`src/rtl/jacobi_sweep_controller.sv`:
```
// Jacobi sweep controller: captures a 4x4 covariance matrix, serially scans it
// for the largest off-diagonal element, hands the rotation pivot to the CORDIC
// engine and loops until convergence or until the rotation budget is spent.
module jacobi_sweep_controller #(
  parameter int MATRIX_SIZE = 4,
  parameter int DATA_SIZE   = 8,
  parameter int MAX_ITER    = 16,
  parameter int THRESHOLD   = 1
) (
  input  logic                                          clk,
  input  logic                                          rst,
  input  logic                                          start,
  input  logic                                          matrix_valid,
  input  logic [MATRIX_SIZE*MATRIX_SIZE-1:0][DATA_SIZE-1:0] data_from_TPU,
  output logic                                          cordic_valid,
  input  logic                                          cordic_ready,
  input  logic                                          rot_done,
  output logic [1:0]                                    p,
  output logic [1:0]                                    q,
  output logic [DATA_SIZE-1:0]                          c_pq,
  output logic [DATA_SIZE-1:0]                          c_pp,
  output logic [DATA_SIZE-1:0]                          c_qq,
  output logic                                          busy,
  output logic                                          done,
  output logic                                          converged,
  output logic [7:0]                                    iter_count
);

  localparam int NELEM = MATRIX_SIZE * MATRIX_SIZE;

  typedef enum logic [2:0] {
    IDLE, WAIT_MAT, SCAN, CHECK, ISSUE, WAIT_ROT, FINISH
  } state_t;

  state_t state, next_state;

  logic [NELEM-1:0][DATA_SIZE-1:0] mat;
  logic [3:0]                      idx;
  logic [DATA_SIZE-1:0]            best;
  logic [1:0]                      bp, bq;

  // Row/column of the element under scan; index layout is row-major 4x4.
  logic [1:0]           row, col;
  logic [DATA_SIZE-1:0] elem;
  logic                 below_thr;
  logic                 budget_out;

  assign row        = idx[3:2];
  assign col        = idx[1:0];
  assign elem       = mat[idx];
  assign below_thr  = 32'(best) < 32'(THRESHOLD);
  assign budget_out = iter_count == 8'(MAX_ITER);

  // State register.
  always_ff @(posedge clk) begin
    if (rst) state <= IDLE;
    else     state <= next_state;
  end

  // Next-state logic; handshake/status outputs decode the registered state only.
  always_comb begin
    next_state   = state;
    cordic_valid = 1'b0;
    busy         = 1'b1;
    done         = 1'b0;
    unique case (state)
      IDLE: begin
        busy = 1'b0;
        if (start) next_state = WAIT_MAT;
      end
      WAIT_MAT: if (matrix_valid) next_state = SCAN;
      SCAN:     if (idx == 4'd15) next_state = CHECK;
      CHECK: begin
        if (below_thr || budget_out) next_state = FINISH;
        else                         next_state = ISSUE;
      end
      ISSUE: begin
        cordic_valid = 1'b1;
        if (cordic_ready) next_state = WAIT_ROT;
      end
      WAIT_ROT: if (rot_done) next_state = WAIT_MAT;
      FINISH: begin
        done       = 1'b1;
        next_state = IDLE;
      end
      default: next_state = IDLE;
    endcase
  end

  // Datapath: matrix capture, serial max search, pivot/result registers.
  always_ff @(posedge clk) begin
    if (rst) begin
      mat        <= '0;
      idx        <= '0;
      best       <= '0;
      bp         <= 2'd0;
      bq         <= 2'd1;
      p          <= '0;
      q          <= '0;
      c_pq       <= '0;
      c_pp       <= '0;
      c_qq       <= '0;
      converged  <= 1'b0;
      iter_count <= '0;
    end else begin
      case (state)
        IDLE: if (start) begin
          iter_count <= '0;
          converged  <= 1'b0;
        end
        WAIT_MAT: if (matrix_valid) begin
          mat  <= data_from_TPU;
          idx  <= '0;
          best <= '0;
          bp   <= 2'd0;
          bq   <= 2'd1;
        end
        SCAN: begin
          // Strict compare keeps the earliest index on ties.
          if (row != col && elem > best) begin
            best <= elem;
            bp   <= row;
            bq   <= col;
          end
          idx <= idx + 4'd1;
        end
        CHECK: begin
          p    <= bp;
          q    <= bq;
          c_pq <= best;
          c_pp <= mat[{bp, bp}];
          c_qq <= mat[{bq, bq}];
          if (below_thr) converged <= 1'b1;
        end
        ISSUE: if (cordic_ready) iter_count <= iter_count + 8'd1;
        default: ;
      endcase
    end
  end

endmodule
```
`config.mk`:
```
export PLATFORM = ihp-sg13g2
export DESIGN_NAME = jacobi_sweep_controller
export DESIGN_NICKNAME = d
export VERILOG_FILES = /design/src/rtl/jacobi_sweep_controller.sv
export SDC_FILE = /design/constraint.sdc
export NUM_CORES = 1
export LEC_CHECK = 0
export ABC_AREA = 1
export BUFFER_PORTS_ARGS = -buffer_cell sg13g2_buf_1
export CELL_PAD_IN_SITES_DETAIL_PLACEMENT = 1
export CELL_PAD_IN_SITES_GLOBAL_PLACEMENT = 2
export CORE_MARGIN = 22
export CORE_UTILIZATION = 36
export DETAILED_ROUTE_END_ITERATION = 12
export MAX_ROUTING_LAYER = Metal4
export PLACE_DENSITY_LB_ADDON = 0.25
export SYNTH_ARGS = -nofsm -noshare
export SYNTH_HDL_FRONTEND = slang
export SYNTH_SLANG_ARGS = --single-unit
```
`constraint.sdc`:
```
create_clock -name clk -period 2.14 [get_ports clk]
set_input_delay 0.107 -clock clk [delete_from_list [all_inputs] [get_ports clk]]
set_output_delay 0.107 -clock clk [all_outputs]
set_load 0.01 [all_outputs]
```
`ihp-sg13g2_excerpts/config.mk`:
```
# Some lines of ihp-sg13g2/config.mk
# The design's config.mk overrides what is set with ?=.
export DONT_USE_CELLS += \
sg13g2_lgcp_1 \
sg13g2_sighold \
sg13g2_slgcp_1 \
sg13g2_dfrbp_2
export MIN_ROUTING_LAYER    ?= Metal2
export MAX_ROUTING_LAYER    ?= Metal5
```
`ihp-sg13g2_excerpts/tech.lef`:
```
# Some lines of ihp-sg13g2/lef/sg13g2_tech.lef
LAYER Metal1
  TYPE ROUTING ;
  DIRECTION HORIZONTAL ;
  PITCH 0.42 ;
  WIDTH 0.16 ;
END Metal1
LAYER Metal2
  TYPE ROUTING ;
  DIRECTION VERTICAL ;
  PITCH 0.48 ;
  WIDTH 0.20 ;
END Metal2
LAYER Metal3
  TYPE ROUTING ;
  DIRECTION HORIZONTAL ;
  PITCH 0.42 ;
  WIDTH 0.20 ;
END Metal3
LAYER Metal4
  TYPE ROUTING ;
  DIRECTION VERTICAL ;
  PITCH 0.48 ;
  WIDTH 0.20 ;
END Metal4
LAYER Metal5
  TYPE ROUTING ;
  DIRECTION HORIZONTAL ;
  PITCH 0.42 ;
  WIDTH 0.20 ;
END Metal5
# Some lines of ihp-sg13g2/lef/sg13g2_stdcell.lef
SITE CoreSite
  CLASS CORE ;
  SIZE 0.48 BY 3.78 ;
END CoreSite
```
`ihp-sg13g2_excerpts/setRC.tcl`:
```
# Some lines of ihp-sg13g2/setRC.tcl
# kohm/um and pF/um, for estimates until the routed wires are extracted.
set_layer_rc -layer Metal2 -resistance 2.53519E-03 -capacitance 1.69121E-04
set_layer_rc -layer Metal3 -resistance 1.54329E-03 -capacitance 1.82832E-04
set_layer_rc -layer Metal4 -resistance 6.31424E-04 -capacitance 1.66454E-04
set_layer_rc -layer Metal5 -resistance 6.84051E-04 -capacitance 8.57431E-05
set_wire_rc -signal -resistance 2.07259E-03 -capacitance 1.73072E-04
set_wire_rc -clock -resistance 2.48603E-03 -capacitance 1.44812E-04
```
`ihp-sg13g2_excerpts/cells.lib`:
```
/* An excerpt, not the whole library; the values are those that the flow read. It holds, for a
   selection of cell families, the type with the most total area after synthesis of run 1. It also
   covers part of the worst setup path after layout of run 1. Delay tables are given for some arcs
   of that path. Other cells, attributes and tables are omitted. */
/* ihp-sg13g2/lib/sg13g2_stdcell_typ_1p20V_25C.lib */
library (sg13g2_stdcell_typ_1p20V_25C) {
  delay_model : table_lookup;
  capacitive_load_unit (1,pf);
  leakage_power_unit : "1pW";
  time_unit : "1ns";
  voltage_unit : "1V";
  nom_temperature : 25;
  nom_voltage : 1.2;
  operating_conditions (sg13g2_stdcell_typ_1p20V_25C) {
    process : 1;
    temperature : 25;
    voltage : 1.2;
  }
  lu_table_template (TIMING_DELAY_7x7ds1) {
    variable_1 : input_net_transition;
    variable_2 : total_output_net_capacitance;
  }
  cell (sg13g2_a21oi_1) {
    area : 9.072;
    cell_leakage_power : 114.477;
    pin (Y) {
      direction : "output";
      function : "!((A1*A2)+B1)";
    }
    pin (A1) {
      direction : "input";
      capacitance : 0.00301392;
    }
    pin (A2) {
      direction : "input";
      capacitance : 0.00304949;
    }
    pin (B1) {
      direction : "input";
      capacitance : 0.00287829;
    }
  }
  cell (sg13g2_dfrbpq_1) {
    area : 48.9888;
    cell_leakage_power : 510.516;
    pin (Q) {
      direction : "output";
      function : "IQ";
    }
    pin (CLK) {
      direction : "input";
      capacitance : 0.00276968;
    }
    pin (D) {
      direction : "input";
      capacitance : 0.00141962;
    }
    pin (RESET_B) {
      direction : "input";
      capacitance : 0.00508666;
    }
    ff (IQ,IQN) {
      clear : "RESET_B'";
      clocked_on : "CLK";
      next_state : "D";
    }
  }
  cell (sg13g2_dfrbpq_2) {
    area : 50.8032;
    pin (Q) {
      direction : "output";
      function : "IQ";
      timing () {
        related_pin : "CLK";
        timing_sense : non_unate;
        timing_type : rising_edge;
        cell_rise (TIMING_DELAY_7x7ds1) {
          index_1 ("0.0186, 0.0966, 0.174, 0.3294, 0.6408, 1.263, 2.5074");
          index_2 ("0.001, 0.0468, 0.078, 0.1296, 0.216, 0.36, 0.6");
          values ( \
            "0.167479, 0.239245, 0.282804, 0.354412, 0.474129, 0.673521, 1.006", \
            "0.205028, 0.276785, 0.320311, 0.392013, 0.511729, 0.711206, 1.04357", \
            "0.230715, 0.302456, 0.345941, 0.417511, 0.537241, 0.736556, 1.0695", \
            "0.269105, 0.340814, 0.384362, 0.455974, 0.575667, 0.774967, 1.10725", \
            "0.3243, 0.396061, 0.439583, 0.511148, 0.630938, 0.830225, 1.16242", \
            "0.400433, 0.47233, 0.515871, 0.587529, 0.707205, 0.906748, 1.23883", \
            "0.502744, 0.575123, 0.618683, 0.690349, 0.810033, 1.00941, 1.34157" \
          );
        }
      }
    }
    pin (CLK) {
      direction : "input";
      capacitance : 0.00277906;
    }
    pin (D) {
      direction : "input";
      capacitance : 0.00142328;
    }
    pin (RESET_B) {
      direction : "input";
      capacitance : 0.00513072;
    }
    ff (IQ,IQN) {
      clear : "RESET_B'";
      clocked_on : "CLK";
      next_state : "D";
    }
  }
  cell (sg13g2_nand2_1) {
    area : 7.2576;
    pin (Y) {
      direction : "output";
      function : "!(A*B)";
      timing () {
        related_pin : "A";
        timing_sense : negative_unate;
        timing_type : combinational;
        cell_rise (TIMING_DELAY_7x7ds1) {
          index_1 ("0.0186, 0.0966, 0.174, 0.3294, 0.6408, 1.263, 2.5074");
          index_2 ("0.001, 0.0234, 0.039, 0.0648, 0.108, 0.18, 0.3");
          values ( \
            "0.022718, 0.0868603, 0.130096, 0.20142, 0.320847, 0.520133, 0.85146", \
            "0.0437056, 0.129513, 0.174291, 0.246105, 0.365471, 0.565524, 0.89649", \
            "0.0541793, 0.163308, 0.213434, 0.287968, 0.407899, 0.606988, 0.938816", \
            "0.0673349, 0.215685, 0.278617, 0.36541, 0.493274, 0.695091, 1.0268", \
            "0.0822709, 0.29173, 0.37664, 0.49014, 0.644312, 0.865312, 1.20561", \
            "0.0964593, 0.388683, 0.511224, 0.665425, 0.871485, 1.1448, 1.53076", \
            "0.10454, 0.507495, 0.681373, 0.905076, 1.19194, 1.56387, 2.05647" \
          );
        }
      }
    }
    pin (A) {
      direction : "input";
      capacitance : 0.00288593;
    }
    pin (B) {
      direction : "input";
      capacitance : 0.00297812;
    }
  }
  cell (sg13g2_o21ai_1) {
    area : 9.072;
    cell_leakage_power : 126.64;
    pin (Y) {
      direction : "output";
      function : "!((A1+A2)*B1)";
    }
    pin (A1) {
      direction : "input";
      capacitance : 0.00337155;
    }
    pin (A2) {
      direction : "input";
      capacitance : 0.0033406;
    }
    pin (B1) {
      direction : "input";
      capacitance : 0.00320963;
    }
  }
}
```
# --- After elaboration in Yosys (flattened, before gate mapping) ---
# Index checks and enable logic that the tools add are counted.
totals:
  register_bits: 184
  latchBits: 0
  ramBits: 0
  romBits: 0
  out_inout_bits: 40
  word_cells: 96
  mem_count: 0
op_classes:
  add_sub_neg: 2
  n_mul: 0
  n_div: 0
  n_lt_le_gt_ge: 5
  eq_ne: 16
  shifts: 0
  mux: 33
  bitwise_logic: 0
  reduce_logical: 12
op_table:
  columns: ["op", "count"]
  rows:
  - ["8-bit two-way mux", 7]
  - ["8-bit binary-select mux with 2-bit select", 2]
  - ["8-bit binary-select mux with 4-bit select", 1]
  - ["8-bit case mux with 2 select lines", 2]
  - ["3-bit case mux with 6 select lines", 1]
  - ["4-bit by 5-bit less-than comparator with 1-bit output (second input constant)", 3]
  - ["3-bit two-way mux", 5]
  - ["2-bit inequality test (second input constant)", 7]
  - ["2-bit two-way mux", 5]
  - ["3-bit equality test (second input constant)", 3]
  - ["3-bit AND reduction", 3]
  - ["8-bit by 1-bit adder with 8-bit output (second input constant)", 1]
  - ["8-bit by 5-bit equality test with 1-bit output (second input constant)", 1]
  - ["8-bit > comparator", 1]
  - ["8-bit by 1-bit less-than comparator with 1-bit output (second input constant)", 1]
  - ["2-bit case mux with 2 select lines", 2]
  - ["4-bit case mux with 2 select lines", 1]
  - ["3-bit by 2-bit equality test with 1-bit output (second input constant)", 2]
  - ["2-bit nonzero test", 3]
  - ["1-bit two-way mux", 5]
  - ["5-bit AND reduction", 1]
  - ["4-bit by 1-bit adder with 4-bit output (second input constant)", 1]
  - ["4-bit equality test (second input constant)", 1]
  - ["4-bit two-way mux", 1]
  - ["7 further kinds", 8]

# --- Logic depth before layout (Yosys ltp) ---
# Gate-level depths: netlist of run 1.
logic_depth:
  word_depth: 6
  mapped_depth: 24
  ltp_nobuf: 21

# --- Least setup slack after synthesis of run 1 ---
# Ideal clock, no wire load.
synth_path:
  path_type: "reg2reg"
  startpoint: "register idx[2]"
  endpoint: "register bp[0]"
  setup_time_ns: 0.126
  arrival_time_ns: 1.442
  slack_ns: 0.571
  stages_incl_launch_ff: 23
  synth_period_minus_slack_ns: 1.569
  cell_sequence: "dfrbpq_1 -> buf_8 -> nand2_2 -> buf_8 -> nor2_1 -> nor2_1 -> nand2_1 -> nand2_1 -> nand2_2 -> nor2_2 -> nor2_1 -> nor2_1 -> nand2_1 -> nand2_1 -> nand2_1 -> nand2_1 -> nand2_2 -> nand2_2 -> nand3_1 -> buf_4 -> buf_8 -> nand3_1 -> a21oi_1"
synth_via:
  elab_chain_len: 6
  elab_cells_between_ends: 9
  classes_between: "order compare (1); eq/ne (2); mux (4); reduce/logical (2)"
synth_lines:
  columns: ["element", "line_no", "text"]
  rows:
  - ["start: declaration", "38", "logic [3:0] idx;"]
  - ["start signal: assignment", "125", "idx <= idx + 4'd1;"]
  - ["8-bit binary-select mux with 4-bit select", "50", "assign elem = mat[idx];"]
  - ["8-bit two-way mux (implied by the code)", "50", null]
  - ["8-bit > comparator", "120", "if (row != col && elem > best) begin"]
  - ["1-bit logical AND", "120", null]
  - ["2-bit inequality test (no source line)", null, null]
  - ["3-bit AND reduction (no source line)", null, null]
  - ["end signal: assignment", "122", "bp <= row;"]
  - ["end: declaration", "40", "logic [1:0] bp, bq;"]
# Several ways; a longest one is shown, not always the timed one. The select of a mux whose other input is x is not followed.
# A chain may end at the register's enable or synchronous reset.

# --- Final worst setup path of run 1 ---
# Same ends and word-level chain as after synthesis.

# --- Cells and area after synthesis of run 1, for the excerpt's cell types ---
synth_cell_usage:
  columns: ["cell_type", "count", "area_um2"]
  rows:
  - ["dfrbpq_1", 184, 9013.9]
  - ["a21oi_1", 221, 2004.9]
  - ["o21ai_1", 170, 1542.2]
  - ["nand2_1", 116, 841.9]
  - ["types not in the excerpt (22)", 489, 3897.3]
  - ["total", 1180, 17300.2]

# --- Worst setup path after layout of run 1, arc by arc ---
# Loads are pin plus wire capacitance. Wire resistance can move a delay away from a plain table lookup.
layout_launch:
  path_type: "reg2reg"
  launch_clock_arrival_ns: 0.3700
layout_path_arcs:
  columns: ["cell_type", "arc", "edge_in_out", "wire_delay_in_ns", "input_slew_ns", "load_pF", "arc_delay_ns"]
  rows:
  - ["dfrbpq_2", "CLK to Q", "rise to rise", 0.0000, 0.0275, 0.0489, 0.2461]
  - ["nand2_2", "B to Y", "rise to fall", 0.0007, 0.1063, 0.0554, 0.1918]
  - ["inv_2", "A to Y", "fall to rise", 0.0007, 0.1732, 0.0128, 0.0717]
  - ["buf_8", "A to X", "rise to rise", 0.0001, 0.0570, 0.0580, 0.0967]
  - ["buf_1", "A to X", "rise to rise", 0.0005, 0.0418, 0.0210, 0.1181]
  - ["a22oi_1", "B2 to Y", "rise to fall", 0.0002, 0.0927, 0.0046, 0.0764]
  - ["nand3_1", "A to Y", "fall to rise", 0.0000, 0.0681, 0.0104, 0.0726]
  - ["nand2_1", "A to Y", "rise to fall", 0.0002, 0.0684, 0.0050, 0.0633]
  - ["nand2_1", "A to Y", "fall to rise", 0.0000, 0.0474, 0.0039, 0.0397]
  - ["nand2_1", "B to Y", "rise to fall", 0.0000, 0.0335, 0.0141, 0.0954]
  - ["nand2_1", "A to Y", "fall to rise", 0.0002, 0.0964, 0.0037, 0.0538]
  - ["nor2b_1", "B_N to Y", "rise to rise", 0.0000, 0.0404, 0.0037, 0.0970]
  - ["nand2_1", "B to Y", "rise to fall", 0.0000, 0.0521, 0.0063, 0.0689]
  - ["nand2_2", "A to Y", "fall to rise", 0.0001, 0.0490, 0.0069, 0.0374]
  - ["nand2_2", "A to Y", "rise to fall", 0.0001, 0.0390, 0.0125, 0.0598]
  - ["nand3_1", "A to Y", "fall to rise", 0.0001, 0.0534, 0.0066, 0.0541]
  - ["buf_4", "A to X", "rise to rise", 0.0001, 0.0635, 0.0274, 0.1165]
  - ["buf_1", "A to X", "rise to rise", 0.0004, 0.0441, 0.0175, 0.1090]
  - ["nand3_1", "A to Y", "rise to fall", 0.0001, 0.0791, 0.0036, 0.0807]
  - ["a21oi_1", "A1 to Y", "fall to rise", 0.0000, 0.0648, 0.0038, 0.0789]
layout_capture:
  arrival_time_ns: 2.2017
  required_time_ns: 2.3819
  slack_ns: 0.1802

==> results of run 1 <==
[cell usage in the layout, fill, tap and decap left out]
cell / instances
a21o_1: 6
nor4_1: 6
buf_16: 16
inv_8: 1
nand2_1: 116
nand4_1: 5
a221oi_1: 1
inv_2: 2
nor2b_1: 2
buf_2: 6
dfrbpq_1: 182
nand2_2: 10
a21oi_1: 221
inv_1: 177
dlygate4sd3_1: 127
buf_8: 39
nor2_1: 104
nor2_2: 7
nor3_1: 21
a22oi_1: 50
nand2b_1: 3
inv_4: 2
buf_1: 297
buf_4: 4
nand3_1: 17
dfrbpq_2: 2
tiehi: 184
o21ai_1: 170
[registers in the layout, summed over array words and instances (netlist names)]
register,count
c_pq,8
idx,4
c_pp,8
best,8
bp,2
bq,2
q,2
p,2
state,3
c_qq,8
mat,128
converged,1
iter_count,8
[power by group through the flow]
stage	Combinational, mW	Clock, mW	Sequential (mW)
finish	2.40	3.35	5.83
detailed placement	2.24	0	5.88
global placement	2.20	0	5.88
CTS	2.39	3.40	5.84
global route	2.70	3.55	5.88
floorplan	1.47	0	5.79
[per-stage QoR]
step	power (mW)	hold WS, ns
global route	12.1	0.0334
finish	11.6	0.0335
floorplan	7.26	0.247
detailed placement	8.13	0.284
CTS	11.6	0.00273
global placement	8.08	0.275
[cell families (layout without fill, tap and decap cells)]
kind of cell           Yosys count  after routing
other                            1            184
DFF                            184            184
AOI/OAI and AO/OA              448            448
and+or+nand+nor                291            291
buffers and inverters          256            671
[worst paths after layout]
| check | end | slack [ns] | depth (start not counted) |
|---|---|---|---|
| max | bp[0]$_SDFFE_PP0P_ | 0.18 | 19 |
| min | converged$_SDFFE_PP0P_ | 0.03 | 4 |
| max reg2reg | bp[0]$_SDFFE_PP0P_ | 0.18 | 19 |
| min reg2reg | iter_count[7]$_SDFFE_PP0P_ | 0.29 | 1 |
[worst max-delay path, cell delays in order, from the launching register on]
cell and delay, ns:
dfrbpq_2 0.25, nand2_2 0.19, inv_2 0.07, buf_8 0.10, buf_1 0.12, a22oi_1 0.08, nand3_1 0.07, nand2_1 0.06
nand2_1 0.04, nand2_1 0.10, nand2_1 0.05, nor2b_1 0.10, nand2_1 0.07, nand2_2 0.04, nand2_2 0.06, nand3_1 0.05
buf_4 0.12, buf_1 0.11, nand3_1 0.08, a21oi_1 0.08
[final cells by class]
type / count / share of cell area
inverters: 174 / 0.0409
tie cells: 184 / 0.0560
multi-input cells: 739 / 0.272
repair buffers: 440 / 0.188
clock inverters: 8 / 0.00183
flip-flops and latches: 184 / 0.378
clock buffers: 49 / 0.0631
[Yosys cell counts (7+ instances only)]
cell type  instances
a21oi_1          221
dfrbpq_1         184
o21ai_1          170
inv_1            169
nand2_1          116
nor2_1           104
buf_1             65
a22oi_1           50
nor3_1            21
nand3_1           17
nand2_2           10
buf_8              7
nor2_2             7
[layer usage]
metal,track usage,vias up,wire length [um]
Metal4,0.000502,0,896
Metal2,0.248,4425,28000
Metal3,0.148,125,21500
Metal5,-,-,0
Metal1,-,5077,-
[repair_timing]
item	4_1_cts	5_1_grt
endpoints found under the setup margin	0	12
hold buffers	123	4
setup buffers	0	3
gates resized for setup	0	2
hold endpoints to repair	127	4
==> run_results.csv, run 1 <==
group,metric,value,unit
sta,setup_slack,0.180,ns
routing,drt_iter0_drc,433,
worst_setup_path,path_class,"flop to flop",
sta,fmax,510,MHz
sta,maxSlewViolCount,0,
sta,setup_violations,0,
cts,clkSinkCount,184,
power,switchingPower,2.89,mW
run_status,status,"finished, violations left",
worst_setup_path,endpoint_kind,"flop",
final_layout,layout.nets,1906,
yosys,netlist_area,0.0173,mm^2
yosys,synthDistinctLibCells,26,
cts,cts_buffer_depth,3,
yosys,netlist.area_leader.share,0.521,
final_layout,drive_gt1_frac,0.0501,
final_layout,final_cell_area,0.0238,mm^2
place,hpwl,39.4,mm
yosys,avgSynthCellArea,14.7,um^2
floorplan,fp.coreArea,0.0472,mm^2
global_routing,antenna_found_initial,0,
run_status,violations,"max-fanout violations",
yosys,synth-compound-area-share,0.242,
routing,drt_wl_total,50.4,mm
yosys,synthXorXnorAreaFrac,0,
cts,cts_buffers,49,
power,irDropWorstVdd,10.3,mV
sta,rsz0062_at_grt,"no",
global_routing,grt_usage,0.134,
place,placedCellCount,1591,
power,p_per_area,486,mW/mm^2
floorplan,tap_cells,0,
sta,hold_violations,0,
routing,drt_pre_antenna_iters,5,
sta,final.setup.tns,0,ns
yosys,yosysTopAreaCell,"dfrbpq_1",
routing,wl_per_cell,28.4,um
final_layout,area_growth,37.7,%
final_layout,diodes,0,
place,port_buffers,173,
yosys,post_synth_mux_area_share,0,
floorplan,fp.dieW,263,um
power,p_comb_frac,0.207,
floorplan,die_area,0.0693,mm^2
cts,clk_latency,0.38,ns
cts,cts.reportedPaths.clkPinSlew,0.03,ns
cts,cts_tree,"built",
final_layout,multi_input_area,0.00647,mm^2
floorplan,rows,57,
worst_setup_path,worstPathArrival,2.20,ns
routing,via_per_inst,5.41,
yosys,yosysWarnings,1,
worst_setup_path,critPathRequiredTime,2.38,ns
yosys,synthTopCellsByArea,"dfrbpq_1 (52%), a21oi_1 (12%), o21ai_1 (8.9%)",
yosys,yosys.area_share.simple,0.132,
yosys,yosysSeqAreaShare,0.521,
worst_setup_path,rr_startpoint,"idx[2]$_SDFFE_PP0P_",
global_routing,first_global_vias,10300,
routing,drc,0,
yosys,synthCells,1180,
power,swShare,0.250,
routing,ant_nets,0,
routing,via_count,9627,
power,p_clk_frac,0.289,
sta,worst_pin_slew,0.364,ns
place,postPlaceCellArea,0.0202,mm^2
cts,cts-root-buf,"buf_8",
power,seq_power_share,0.503,
yosys,synth_seq_cells,184,
yosys,synth_comb_area_leader,"compound AO/OA/AOI/OAI gates",
sta,slew_headroom,0.855,
global_routing,grt_max_degree,17,
run,maxCapViolCount,0,
sta,drv_fanout,1,
final_layout,fillers,3339,
final_layout,layout.cells.non_filler,1778,
worst_setup_path,critPathLaunch,"idx[2]$_SDFFE_PP0P_",
cts,ctsHtreeMaxLevel,5,
global_routing,gr-total-overflow,0,
place,place_congestion,0.648,
sta,period_share,0.916,
yosys,synth_flop_cell,"dfrbpq_1",
floorplan,die_height,263,um
power,p_leak,1420,nW
final_layout,fin_util,0.505,
global_routing,grt_pass1_wl,76.2,mm
final_layout,regArea,0.00902,mm^2
hold_path,hp-class,"input pin to flop",
place,dp_slack,0.0405,ns
hold_path,holdCritStartpoint,"start",
floorplan,initial_core_util,0.367,
worst_setup_path,path_max_fanout,8,
sta,skew,0.0103,ns
power,p_int,8.70,mW
sta,min_period,1.96,ns
worst_setup_path,cp-start-kind,"flop",
floorplan,ioPinCount,174,
No activity file was read; power rests on OpenSTA's default activity.
==> run 2: changes to the inputs <==
==> constraint.sdc (replaced) <==
create_clock -name clk -period 2.1 [get_ports clk]
set_input_delay 0.105 -clock clk [delete_from_list [all_inputs] [get_ports clk]]
set_output_delay 0.105 -clock clk [all_outputs]
set_load 0.01 [all_outputs]
==> run_results.csv, run 2 (synthesis results as in run 1) <==
group,metric,value,unit
worst_setup_path,worstPathArrival,2.19,ns
sta,period_share,0.927,
sta,maxSlewViolCount,0,
power,p_clk_frac,0.290,
final_layout,regArea,0.00902,mm^2
cts,clkSinkCount,184,
sta,worst_pin_slew,0.338,ns
final_layout,layout_common_cells,"buf_1 (293), a21oi_1 (221), tiehi (184)",
routing,wl_metal2,27.9,mm
sta,fmax,513,MHz
floorplan,ioPinCount,174,
floorplan,die_height,263,um
global_routing,grt_max_degree,17,
final_layout,fillers,3319,
final_layout,multi_input_area,0.00648,mm^2
place,place_congestion,0.644,
place,hpwl,39.3,mm
routing,via_count,9715,
run_status,violations,"max-fanout violations",
global_routing,gr-total-overflow,0,
global_routing,antenna_found_initial,0,
worst_setup_path,endpoint_kind,"flop",
floorplan,fp.coreArea,0.0472,mm^2
place,dp_slack,-0.00800,ns
floorplan,rows,57,
run,maxCapViolCount,0,
worst_setup_path,path_class,"flop to flop",
cts,ctsHtreeMaxLevel,5,
sta,min_period,1.95,ns
hold_path,hp-class,"input pin to flop",
sta,setup_violations,0,
final_layout,final_common_cell,"buf_1",
power,irDropWorstVdd,5.40,mV
routing,drt_wl_total,50.8,mm
power,p_int,8.89,mW
routing,wl_per_cell,28.5,um
cts,cts_buffers,49,
global_routing,grt_usage,0.134,
floorplan,tap_cells,0,
final_layout,layout.nets,1909,
floorplan,fp.dieW,263,um
sta,setup_slack,0.153,ns
global_routing,grt_pass1_wl,76.2,mm
floorplan,initial_core_util,0.367,
power,switchingPower,3.00,mW
final_layout,largest_reg_flops,128,
power,p_comb_frac,0.209,
cts,cts.reportedPaths.clkPinSlew,0.03,ns
power,seq_power_share,0.501,
routing,wl_metal4,690,um
global_routing,first_global_vias,10500,
power,power,11.9,mW
sta,hold_violations,0,
routing,via_per_inst,5.45,
routing,drt_iter0_drc,448,
cts,clk_latency,0.38,ns
final_layout,drive_gt1_frac,0.0561,
final_layout,largest-register,"mat",
final_layout,diodes,0,
cts,cts-root-buf,"buf_8",
sta,drv_fanout,1,
cts,cts_tree,"built",
sta,skew,0.00907,ns
worst_setup_path,cp-start-kind,"flop",
power,p_leak,1430,nW
routing,drc,0,
cts,cts_buffer_depth,3,
power,swShare,0.252,
routing,wl_metal3,22.2,mm
sta,slew_headroom,0.865,
worst_setup_path,path_max_fanout,8,
routing,ant_nets,0,
final_layout,area_growth,37.9,%
worst_setup_path,critPathRequiredTime,2.34,ns
routing,drt_pre_antenna_iters,4,
place,port_buffers,173,
run_status,status,"finished, violations left",
power,p_per_area,498,mW/mm^2
floorplan,die_area,0.0693,mm^2
run 2: power groups by stage:
stage / Sequential (mW) / Clock (mW) / Combinational (mW)
final: 5.96 / 3.45 / 2.49
after global routing: 6.01 / 3.64 / 2.78
after CTS: 5.96 / 3.49 / 2.45
after detailed placement: 6.00 / 0 / 2.29
after global placement: 5.99 / 0 / 2.26
after floorplan: 5.90 / 0 / 1.50
run 2: metal layers:
layer | vias up | track usage | part of all wire
Metal4 | 0 | 0.000502 | 0.014
Metal5 | - | - | 0
Metal2 | 4491 | 0.243 | 0.55
Metal1 | 5098 | - | -
Metal3 | 126 | 0.152 | 0.44
run 2: through the flow:
step | hold WS [ns] | setup TNS, ns | cell area (um^2) | instances | util
floorplan | 0.245 | 0 | 18600 | 1363 | -
global route | 0.0268 | -0.0000413 | 23900 | 1781 | 0.506
global placement | 0.279 | 0 | 20200 | 1594 | 0.428
finish | 0.0342 | 0 | 23900 | 1781 | 0.506
CTS | 0.00838 | 0 | 23800 | 1778 | 0.505
detailed placement | 0.279 | -0.00800 | 20200 | 1594 | 0.428
run 2: final timing paths:
kind                                                  from                         end  slack (ns)  cells after the start
worst max-delay path                   idx[0]$_SDFFE_PP0P_          bp[1]$_SDFFE_PP0P_        0.15                     22
worst min register to register  iter_count[7]$_SDFFE_PP0P_  iter_count[7]$_SDFFE_PP0P_        0.29                      1
worst max register to register         idx[0]$_SDFFE_PP0P_          bp[1]$_SDFFE_PP0P_        0.15                     22
worst min-delay path                      data_from_TPU[0]         mat[0]$_SDFFE_PP0P_        0.03                      3
run 2: critical path, stage by stage (launching register included):
cell	delay (ns)
dfrbpq_2	0.23
buf_2	0.10
nand2_2	0.09
buf_8	0.11
inv_8	0.04
buf_8	0.08
a22oi_1	0.09
nand2_1	0.07
nand2_1	0.05
nand2_1	0.07
nor2_2	0.10
nor2_1	0.05
nor2_1	0.06
nand2_1	0.06
nand2_1	0.05
nand2_2	0.05
nand2_2	0.04
nand3_1	0.08
buf_4	0.12
buf_8	0.08
inv_4	0.04
nand2_1	0.05
a21oi_1	0.09
run 2: cell type report:
type	instances	area share
Clock inverter	8	0.00182
Clock buffer	49	0.0630
Inverter	174	0.0408
Timing Repair Buffer	443	0.189
Multi-Input combinational cell	739	0.272
Sequential cell	184	0.378
Tie cell	184	0.0560
run 2: repair_timing:
| item | 4_1_cts | 5_1_grt |
|---|---|---|
| endpoints found under the hold margin | 128 | 0 |
| setup endpoints to repair | 6 | 12 |
| setup buffers | 1 | 3 |
| hold buffers | 126 | 0 |
| pin swaps | 0 | 3 |
| gates cloned | 0 | 0 |
| gates resized for setup | 0 | 9 |
